### config.mk
export PLATFORM = asap7
export DESIGN_NAME = kpn_fifo_arbiter
export DESIGN_NICKNAME = d
export VERILOG_FILES = /design/src/rtl/kpn_fifo_arbiter.sv
export SDC_FILE = /design/constraint.sdc
export NUM_CORES = 1
export LEC_CHECK = 0
export ABC_AREA = 0
export BUFFER_PORTS_ARGS = -buffer_cell BUFx2_ASAP7_75t_R
export CORE_MARGIN = 2.5
export CORE_UTILIZATION = 35
export CORNER = TC
export CTS_BUF_LIST = BUFx2_ASAP7_75t_R BUFx4_ASAP7_75t_R BUFx8_ASAP7_75t_R
export DETAILED_ROUTE_END_ITERATION = 10
export PLACE_DENSITY = 0.68
export SYNTH_ARGS = -nofsm -noshare
export SYNTH_HDL_FRONTEND = slang
export SYNTH_SLANG_ARGS = --single-unit
### constraint.sdc
# times in ps, capacitances in fF
create_clock -name clk -period 510 [get_ports clk]
set_clock_uncertainty 10 [all_clocks]
set_input_delay 51 -clock clk [delete_from_list [all_inputs] [get_ports clk]]
set_output_delay 51 -clock clk [all_outputs]
set_load 3 [all_outputs]
### src/rtl/kpn_fifo_arbiter.sv
// Occupancy-tracking controller sharing one KPN channel FIFO between N_REQ
// round-robin producers and one consumer; issues at most one FIFO op per cycle.
module kpn_fifo_arbiter #(
  parameter int N_REQ = 4,
  parameter int WIDTH = 16,
  parameter int DEPTH = 256,
  parameter int CNT_W = 9
) (
  input  logic                   clk,
  input  logic                   reset,
  input  logic [N_REQ-1:0]       req,
  input  logic [N_REQ*WIDTH-1:0] data_in,
  output logic [N_REQ-1:0]       grant,
  input  logic                   rd_req,
  output logic                   rd_valid,
  output logic                   fifo_wr,
  output logic                   fifo_rd,
  output logic [WIDTH-1:0]       fifo_entry,
  output logic [CNT_W-1:0]       count,
  output logic                   full,
  output logic                   empty
);

  localparam int IDX_W = (N_REQ > 1) ? $clog2(N_REQ) : 1;
  localparam logic [CNT_W-1:0] DEPTH_C = CNT_W'(DEPTH);

  typedef enum logic [1:0] {OP_IDLE, OP_WRITE, OP_READ} op_e;

  logic [IDX_W-1:0] rr_ptr;
  logic             wr_starved;
  logic [IDX_W-1:0] win_idx;
  logic             win_found;
  logic [WIDTH-1:0] win_data;
  logic             wr_ok;
  logic             rd_ok;
  op_e              op;
  logic             starved_n;
  logic [CNT_W-1:0] count_n;

  // Search starts one past the last winner so every requester gets a turn.
  always_comb begin
    win_found = 1'b0;
    win_idx   = '0;
    for (int k = 1; k <= N_REQ; k++) begin
      if (!win_found && req[(int'(rr_ptr) + k) % N_REQ]) begin
        win_found = 1'b1;
        win_idx   = IDX_W'((int'(rr_ptr) + k) % N_REQ);
      end
    end
  end

  always_comb begin
    win_data = '0;
    for (int i = 0; i < N_REQ; i++) begin
      if (win_idx == IDX_W'(i)) win_data = data_in[i*WIDTH +: WIDTH];
    end
  end

  assign wr_ok = win_found && (count < DEPTH_C);
  assign rd_ok = rd_req && (count != '0);

  // Under contention the two sides alternate; wr_starved remembers who lost.
  always_comb begin
    op        = OP_IDLE;
    starved_n = wr_starved;
    if (wr_ok && rd_ok) begin
      if (wr_starved) begin
        op        = OP_WRITE;
        starved_n = 1'b0;
      end else begin
        op        = OP_READ;
        starved_n = 1'b1;
      end
    end else if (wr_ok) begin
      op        = OP_WRITE;
      starved_n = 1'b0;
    end else if (rd_ok) begin
      op = OP_READ;
    end
  end

  always_comb begin
    count_n = count;
    case (op)
      OP_WRITE: count_n = count + CNT_W'(1);
      OP_READ:  count_n = count - CNT_W'(1);
      default:  count_n = count;
    endcase
  end

  always_ff @(posedge clk) begin
    if (reset) begin
      grant      <= '0;
      rd_valid   <= 1'b0;
      fifo_wr    <= 1'b0;
      fifo_rd    <= 1'b0;
      fifo_entry <= '0;
      count      <= '0;
      full       <= 1'b0;
      empty      <= 1'b1;
      rr_ptr     <= IDX_W'(N_REQ - 1);
      wr_starved <= 1'b0;
    end else begin
      grant      <= '0;
      fifo_wr    <= 1'b0;
      fifo_rd    <= 1'b0;
      // FIFO output register updates on the edge ending the fifo_rd cycle.
      rd_valid   <= fifo_rd;
      count      <= count_n;
      full       <= (count_n == DEPTH_C);
      empty      <= (count_n == '0);
      wr_starved <= starved_n;
      if (op == OP_WRITE) begin
        grant      <= N_REQ'(1) << win_idx;
        fifo_wr    <= 1'b1;
        fifo_entry <= win_data;
        rr_ptr     <= win_idx;
      end
      if (op == OP_READ) begin
        fifo_rd <= 1'b1;
      end
    end
  end

endmodule

==> results.ini, run 1 <==
[worst_setup_path]
startpoint_type=flip-flop
crit_start=count[0]
path_common_cell=AND5x1
crit_path_max_incr_delay_ps=73
r2r_setup_slack_ps=38
crit_required_ps=543
critPathMaxFanout=23
r2r_start=count[0]
path_class=reg2reg
crit_chain=AND4x1 > AO21x2 > OR2x6 > INVx6 > FAx1 > BUFx3 > AND5x1 > NAND2x1 > AO21x1 > XNOR2x1 > AND5x1 > AND3x2
crit_slowest_cell=DFFHQNx1
rr_worst_depth=12
cp-end-kind=flip-flop
cp.arrival_ps=505
reg2reg_to=full

[min_path]
hold_depth=2
hold_path_end=count[8]
min_path_type=in2reg
worstHoldStart=reset

[routing]
route.detailed.drc=0
postRouteAntennaNets=0
vias=3127
wl_um=1022
firstDrtPassIters=2
wl_per_cell_um=2.040
drtIter0Drc=42
viasPerCell=6.242

[floorplanning]
core.rowCount=37
die-height_um=15.23
core_area_um2=101.4
fp.dieArea_um2=231.9
die_w_um=15.23
start_util_pct=36.11
io_pins=105

[yosys]
synth_comb_area_leader=simple AND/OR/NAND/NOR gates
synth.most_common_cell=AND2x2
synth_cell_types=32
ys.flop_type=DFFHQNx1
ys_seq_elements=37
async_reset_ff_share_pct=0
synth_fa_ha_area_share_pct=0.5573
ys_seq_area_share_pct=29.46
netlist_instances=326
synth_area_um2=36.63
synth_compound_area_share_pct=22.89
synthSimpleGateAreaFrac_pct=32.80
synth_area_leaders=DFFHQNx1 29%, AND2x2 13%, AO21x1 9.1%
netlist.top_cell.by_area=DFFHQNx1
ys_warn_count=1
avgSynthCellArea_um2=0.1123
yosys.area_share.xor_xnor_pct=3.623
synth_common_cells=55 x AND2x2, 44 x INVx1, 38 x AO21x1
syn-num-nets=398
synth_top_area_share_pct=29.46

[cts]
cts_tree=done
cts_buffers=5
cts_buffer_depth=2
cts.sink_count=37
postCtsSetupBuffers=0
ctsHtreeMaxLevel=2
cts_hold_buf=0
clk_pin_slew_ps=36
clkLatencyLatePin_ps=55
cts_resized=0
clockRootBuffer=BUFx2

[power]
switching_share_pct=40.72
comb_power_share_pct=67.3
p_switching_mw=0.2597
p_leak_nw=39.48
clock_power_share_pct=6.5
ir_worst_vdd_mv=4.444
seq_power_share_pct=26.2
power_mw=0.6377
p_per_area_nw_per_um2=13860
p_int_mw=0.3780

[finish]
antenna_cells=0
fill_cells=573
fin_util_pct=45.37
syn2layout_area_growth_pct=25.64
seqCellArea_um2=10.79
final_net_count=498
multi_input_area_um2=21.93
drive_gt1_share_pct=53.86

[sta]
hold_viol_final=0
fmax_ghz=2.118
slew_headroom_pct=32.93
period_minus_slack_ps=472.1
setup_violations=0
slew_viol_final=0
fin_tns_setup_ps=0
tightest_slew_ps=214.6
post-route-period-util_pct=92.56
rsz0062_at_grt=no

[grt]
grt_usage_pct=5.248
grt.overflow.total=0
grt_pass1_vias=2935
grt_pass1_wl_um=1540
grt_max_degree=35

[run_status]
status=finished clean

[placed_design]
dp_hpwl_um=856.3
io_buffers=104
gp_congestion=0.5474

[run]
drv_cap=0

-- logic make-up after synthesis --
family	count (synthesis)
adder cells (fa/ha/maj)	1
AO/OA/AOI/OAI	84
flip-flops	37
XOR/XNOR	8
buffers and inverters	67
AND/OR/NAND/NOR	129
-- power groups by stage --
stage / Sequential, mW / Clock [mW] / Combinational [mW]
final: 0.167 / 0.0412 / 0.429
after floorplan: 0.175 / 0 / 0.352
after detailed placement: 0.172 / 0 / 0.433
after global routing: 0.169 / 0.0444 / 0.453
after CTS: 0.167 / 0.0421 / 0.434
after global placement: 0.172 / 0 / 0.431
-- cell type report --
cell class | count | area share, %
Clock buffer | 6 | 0.9506
Timing Repair Buffer | 115 | 18.57
Tap cell | 74 | 4.689
Multi-Input combinational cell | 222 | 47.66
Clock inverter | 2 | 0.2535
Sequential cell | 37 | 23.45
Inverter | 45 | 4.436
-- through the flow --
stage               setup WS (ps)  area (µm²)  cells  hold WS, ps
detailed placement          35.87       45.46    493        47.47
floorplan                   61.47       36.63    326        37.92
global placement            39.52       45.46    493        44.45
CTS                         41.46       46.01    501        21.06
finish                      37.94       46.01    501        21.08
global route                22.10       46.01    501        18.43
-- worst max path at each step --
stage	to
final	full
after global routing	full
after CTS	full
after detailed placement	full
after global placement	full
after floorplan	full
-- flip-flops by register name, summed over array words and instances, names as in the netlist --
signal	flops
count	9
empty	1
fifo_entry	16
fifo_rd	1
fifo_wr	1
full	1
grant	4
rd_valid	1
rr_ptr	2
wr_starved	1
-- cell usage in the layout, fill, tap and decap left out, drive strengths merged --
cell type  instances
NOR3               1
OR4                5
FA                 1
AND5               5
AND2              55
AND3              12
INV               47
OR2                3
NAND3              2
OAI21              1
OR5                2
AO21              40
BUF              121
AND4               5
OA21              20
DFFHQN            37
XNOR2              8
NOR2              12
OA211             19
AOI21              2
OR3               20
AO32               1
NAND2              7
AO22               1
-- worst max-delay path, delay by kind of cell, from the launching register on --
| family | cells | cell delay (ps) |
|---|---|---|
| AO/OA/AOI/OAI | 2 | 60 |
| XOR/XNOR | 1 | 17 |
| adder cells (fa/ha/maj) | 1 | 33 |
| buffers and inverters | 2 | 49 |
| flip-flops | 1 | 73 |
| AND/OR/NAND/NOR | 6 | 212 |
-- per-layer routing --
layer,GRT usage [%],wire [µm],vias up
M1,-,-,1287
M2,9.421,334,1563
M3,9.295,432,222
M4,4.569,179,55
M5,2.829,76,0
M6,0,0,0
M7,0,0,-
(Power assumes the default switching activity.)
==> run 2, diff against run 1 <==
--- a/config.mk
+++ b/config.mk
@@ -10,9 +10,10 @@
 export CORE_MARGIN = 2.5
 export CORE_UTILIZATION = 35
 export CORNER = TC
-export CTS_BUF_LIST = BUFx2_ASAP7_75t_R BUFx4_ASAP7_75t_R BUFx8_ASAP7_75t_R
+export CTS_BUF_LIST = BUFx8_ASAP7_75t_R
 export DETAILED_ROUTE_END_ITERATION = 10
 export PLACE_DENSITY = 0.68
+export SKIP_LAST_GASP = 1
 export SYNTH_ARGS = -nofsm -noshare
 export SYNTH_HDL_FRONTEND = slang
 export SYNTH_SLANG_ARGS = --single-unit
==> constraint.sdc (replaced) <==
# times in ps, capacitances in fF
create_clock -name clk -period 470 [get_ports clk]
set_clock_uncertainty 10 [all_clocks]
set_input_delay 47 -clock clk [delete_from_list [all_inputs] [get_ports clk]]
set_output_delay 47 -clock clk [all_outputs]
set_load 3 [all_outputs]
==> results.ini, run 2 (synthesis results as in run 1) <==
[run_status]
status=finished clean

[floorplanning]
core.rowCount=37  ; unchanged
fp.dieArea_um2=231.9  ; unchanged
die_w_um=15.23  ; unchanged
core_area_um2=101.4  ; unchanged
die-height_um=15.23  ; unchanged
start_util_pct=36.11  ; unchanged
io_pins=105  ; unchanged

[worst_setup_path]
crit_start=count[0]
crit_required_ps=496  ; -47 ps
r2r_setup_slack_ps=30  ; -8 ps
startpoint_type=flip-flop
crit_chain=AND4x1 > AO21x2 > OR2x6 > INVx6 > FAx1 > BUFx3 > AND5x1 > NAND2x1 > AO21x1 > XNOR2x1 > AND5x1 > AND3x2
critPathMaxFanout=10  ; -57%
r2r_start=count[0]
crit_path_max_incr_delay_ps=67  ; -6 ps
path_common_cell=AND5x1
path_buf_inv=2  ; unchanged
crit_family=simple AND/OR/NAND/NOR gates
cp.arrival_ps=467  ; -38 ps
cp-end-kind=flip-flop
crit_slowest_cell=DFFHQNx1
path_class=reg2reg

[grt]
grt.overflow.total=0  ; unchanged
grt_usage_pct=5.177  ; -0.071 points
grt_pass1_vias=2965  ; +1.0%
grt_max_degree=35  ; unchanged
grt_pass1_wl_um=1525  ; -0.97%

[cts]
cts_resized=0  ; unchanged
clk_pin_slew_ps=15  ; -20 ps
cts_tree=done
postCtsSetupBuffers=0  ; unchanged
cts.sink_count=37  ; unchanged
cts_buffer_depth=2  ; unchanged
clkLatencyLatePin_ps=48  ; -7 ps
cts_buffers=5  ; unchanged
cts_hold_buf=0  ; unchanged
clockRootBuffer=BUFx8
ctsHtreeMaxLevel=2  ; unchanged

[placed_design]
io_buffers=104  ; unchanged
dp_hpwl_um=853.9  ; -0.28%
gp_congestion=0.5510  ; +0.66%

[sta]
period_minus_slack_ps=440.5  ; -31.57 ps
slew_headroom_pct=44.20  ; +11 points
rsz0062_at_grt=no
tightest_slew_ps=178.6  ; -36.06 ps
whs_ps=29.13  ; +8.049 ps
hold_viol_final=0  ; unchanged
fin_tns_setup_ps=0  ; unchanged
setup_violations=0  ; unchanged
slew_viol_final=0  ; unchanged
post-route-period-util_pct=93.72  ; +1.2 points
fmax_ghz=2.270  ; +7.2%

[power]
p_per_area_nw_per_um2=15540  ; +12%
power_mw=0.7258  ; +14%
ir_worst_vdd_mv=4.840  ; +8.9%
p_leak_nw=40.61  ; +2.9%

[finish]
final_net_count=499  ; +0.20%
mostFrequentLayoutCells=104 x BUFx2, 55 x AND2x2, 45 x INVx1
reg_top3=fifo_entry x16, count x9, grant x4
fill_cells=550  ; -4.0%
largest_register_ffs=16  ; unchanged
largest_register=fifo_entry
syn2layout_area_growth_pct=27.55
antenna_cells=0  ; unchanged
drive_gt1_share_pct=53.74  ; -0.13 points
final_common_cell=BUFx2

[min_path]
worstHoldStart=reset
min_path_type=in2reg

[routing]
vias=3074  ; -1.7%
wl_um=1014  ; -0.78%
drtIter0Drc=55  ; +31%
firstDrtPassIters=4  ; +2
wl_per_cell_um=2.020  ; -0.98%
route.detailed.drc=0  ; unchanged
postRouteAntennaNets=0  ; unchanged
wl_m4_um=167  ; -6.7%
m3_length_um=432  ; unchanged
viasPerCell=6.124  ; -1.9%
wl_m2_um=339  ; +1.5%

[run]
drv_cap=0  ; unchanged

==> run 2: layout make-up <==
| class | instances | area, µm² | area share [%] |
|---|---|---|---|
| multi-input cells | 222 | 21.93 | 46.94 |
| flip-flops and latches | 37 | 10.79 | 23.10 |
| repair buffers | 116 | 8.631 | 18.48 |
| well taps | 74 | 2.158 | 4.619 |
| inverters | 45 | 2.041 | 4.370 |
| clock buffers | 6 | 1.050 | 2.247 |
| clock inverters | 2 | 0.1166 | 0.2497 |
==> run 2: stage by stage <==
stage | utilization (%) | area, µm² | cells | setup WS, ps
after floorplan | - | 36.63 | 326 | 21.47
after global placement | 44.91 | 45.55 | 494 | 26.33
after detailed placement | 44.91 | 45.55 | 494 | 22.04
after CTS | 46.06 | 46.71 | 502 | 32.73
after global routing | 46.06 | 46.71 | 502 | 15.12
final | 46.06 | 46.71 | 502 | 29.51
==> run 2: layer usage <==
metal / share of wire [%] / vias to the layer above / global-route usage, %
M6: 0 / 0 / 0
M5: 7.3 / 0 / 2.708
M1: - / 1288 / -
M7: 0 / - / 0
M4: 16 / 54 / 4.125
M2: 33 / 1530 / 9.541
M3: 43 / 202 / 9.308
==> run 2: final timing paths <==
kind              end  cells past startpoint
max reg2reg      full                     12
min reg2reg  rd_valid                      1
max              full                     12
min          rd_valid                      2
==> run 2: power by group <==
group / total, mW / internal (mW) / switching (mW) / leakage, nW
clock network: 0.0768 / 0.0445 / 0.0323 / 1.53
logic: 0.466 / 0.231 / 0.235 / 30.7
registers: 0.183 / 0.167 / 0.0163 / 8.35
total: 0.726 / 0.443 / 0.283 / 40.6
==> run 3, diff against run 2 <==
--- a/config.mk
+++ b/config.mk
@@ -7,12 +7,14 @@
 export LEC_CHECK = 0
 export ABC_AREA = 0
 export BUFFER_PORTS_ARGS = -buffer_cell BUFx2_ASAP7_75t_R
+export CELL_PAD_IN_SITES_DETAIL_PLACEMENT = 0
+export CELL_PAD_IN_SITES_GLOBAL_PLACEMENT = 1
 export CORE_MARGIN = 2.5
 export CORE_UTILIZATION = 35
 export CORNER = TC
 export CTS_BUF_LIST = BUFx8_ASAP7_75t_R
 export DETAILED_ROUTE_END_ITERATION = 10
-export PLACE_DENSITY = 0.68
+export PLACE_DENSITY = 0.84
 export SKIP_LAST_GASP = 1
 export SYNTH_ARGS = -nofsm -noshare
 export SYNTH_HDL_FRONTEND = slang
==> results.ini, run 3 (synthesis results as in run 1) <==
[run_status]
status=finished clean

[finish]
final_common_cell=BUFx2
final_net_count=499  ; unchanged
drive_gt1_share_pct=53.97  ; +0.23 points
largest_register_ffs=16  ; unchanged
fin_util_pct=46.18  ; +0.11 points
syn2layout_area_growth_pct=27.87
mostFrequentLayoutCells=104 x BUFx2, 55 x AND2x2, 44 x INVx1
reg_top3=fifo_entry x16, count x9, grant x4
largest_register=fifo_entry
antenna_cells=0  ; unchanged

[floorplanning]
io_pins=105  ; unchanged
fp.dieArea_um2=231.9  ; unchanged
core.rowCount=37  ; unchanged
start_util_pct=36.11  ; unchanged
die_w_um=15.23  ; unchanged
die-height_um=15.23  ; unchanged
core_area_um2=101.4  ; unchanged

[cts]
cts.sink_count=37  ; unchanged
clockRootBuffer=BUFx8
postCtsSetupBuffers=0  ; unchanged
cts_resized=0  ; unchanged
cts_buffer_depth=2  ; unchanged
cts_hold_buf=0  ; unchanged
clkLatencyLatePin_ps=48  ; about the same
clk_pin_slew_ps=16  ; about the same
ctsHtreeMaxLevel=2  ; unchanged
cts_buffers=5  ; unchanged
cts_tree=done

[worst_setup_path]
crit_required_ps=496  ; about the same
cp.arrival_ps=469  ; +2 ps
path_class=reg2reg
startpoint_type=flip-flop
critPathMaxFanout=10  ; unchanged
cp-end-kind=flip-flop

[sta]
rsz0062_at_grt=no
setup_violations=0  ; unchanged
hold_viol_final=0  ; unchanged
slew_headroom_pct=54.63  ; +10 points
fmax_ghz=2.256  ; -0.63%
tightest_slew_ps=145.2  ; -33.37 ps
slew_viol_final=0  ; unchanged
fin_tns_setup_ps=0  ; unchanged
post-route-period-util_pct=94.31  ; +0.59 points
whs_ps=29.53  ; +0.4090 ps
layout_setup_ws_ps=26.72  ; -2.789 ps
period_minus_slack_ps=443.3  ; +2.789 ps

[placed_design]
dp_hpwl_um=853.5  ; about the same
pre_cts_slack_ps=19.69  ; -2.345 ps
gp_congestion=0.5618  ; +2.0%
io_buffers=104  ; unchanged

[power]
ir_worst_vdd_mv=5.692  ; +18%
p_per_area_nw_per_um2=15640  ; +0.69%
p_leak_nw=40.80  ; +0.46%

[routing]
firstDrtPassIters=2  ; -2
viasPerCell=6.090  ; -0.55%
vias=3057  ; -0.55%
wl_um=1020  ; +0.59%
route.detailed.drc=0  ; unchanged
wl_per_cell_um=2.032  ; +0.59%
postRouteAntennaNets=0  ; unchanged
drtIter0Drc=71  ; +29%

[run]
drv_cap=0  ; unchanged

[grt]
grt_usage_pct=5.253  ; +0.076 points
grt_pass1_wl_um=1547  ; +1.4%
grt_pass1_vias=3013  ; +1.6%
grt_max_degree=36  ; +2.9%
grt.overflow.total=0  ; unchanged

[min_path]
min_path_type=in2reg

-- run 3: cell count changes in the layout (fill, tap and decap cells not counted) --
cell,change
INVx1,-1
INVx2,+1
BUFx8,+1
INVx3,-1
-- run 3: final timing paths --
| path | to | startpoint | cells past startpoint | slack (ps) |
|---|---|---|---|---|
| max | full | count[0] | 12 | 27 |
| min | rd_valid | reset | 2 | 30 |
| max reg2reg | full | count[0] | 12 | 27 |
| min reg2reg | rd_valid | fifo_rd | 1 | 43 |
-- run 3: per-stage QoR --
| stage | instance area, µm² | instances | power, mW |
|---|---|---|---|
| after global placement | 45.55 | 494 | 0.6540 |
| after global routing | 46.83 | 502 | 0.7637 |
| after floorplan | 36.63 | 326 | 0.5721 |
| final | 46.83 | 502 | 0.7327 |
| after detailed placement | 45.55 | 494 | 0.6570 |
| after CTS | 46.83 | 502 | 0.7386 |
-- run 3: final cells by class --
| type | instances | area, µm² |
|---|---|---|
| multi-input cells | 222 | 21.93 |
| fillers | 613 | 54.59 |
| flip-flops and latches | 37 | 10.79 |
| clock inverters | 1 | 0.05832 |
| inverters | 45 | 2.041 |
| repair buffers | 116 | 8.631 |
| clock buffers | 7 | 1.225 |
| well taps | 74 | 2.158 |
-- run 3: worst max-delay path, cell delays in order (launching register included) --
cell	delay [ps]
DFFHQNx1	68
AND4x1	44
AO21x2	36
OR2x6	31
INVx6	10
FAx1	26
BUFx3	32
AND3x1	29
AND2x2	22
OA21x2	20
XNOR2x2	25
AND5x1	45
AND3x2	29
-- run 3: routing by layer --
metal  part of all wire [%]  routed length (µm)  vias up  GRT usage [%]
M1                        -                   -     1289              -
M2                       34                 350     1532          9.774
M3                       42                 424      183          9.321
M4                       17                 171       53          4.364
M5                      7.2                  73        0          2.621
M6                        0                   0        0              0
M7                        0                   0        -              0
-- run 3: where the power goes --
part           total [mW]  switching [mW]  internal (mW)
sequential          0.183          0.0161          0.167
combinational       0.467           0.236          0.231
clock              0.0830          0.0321         0.0509
total               0.733           0.284          0.448
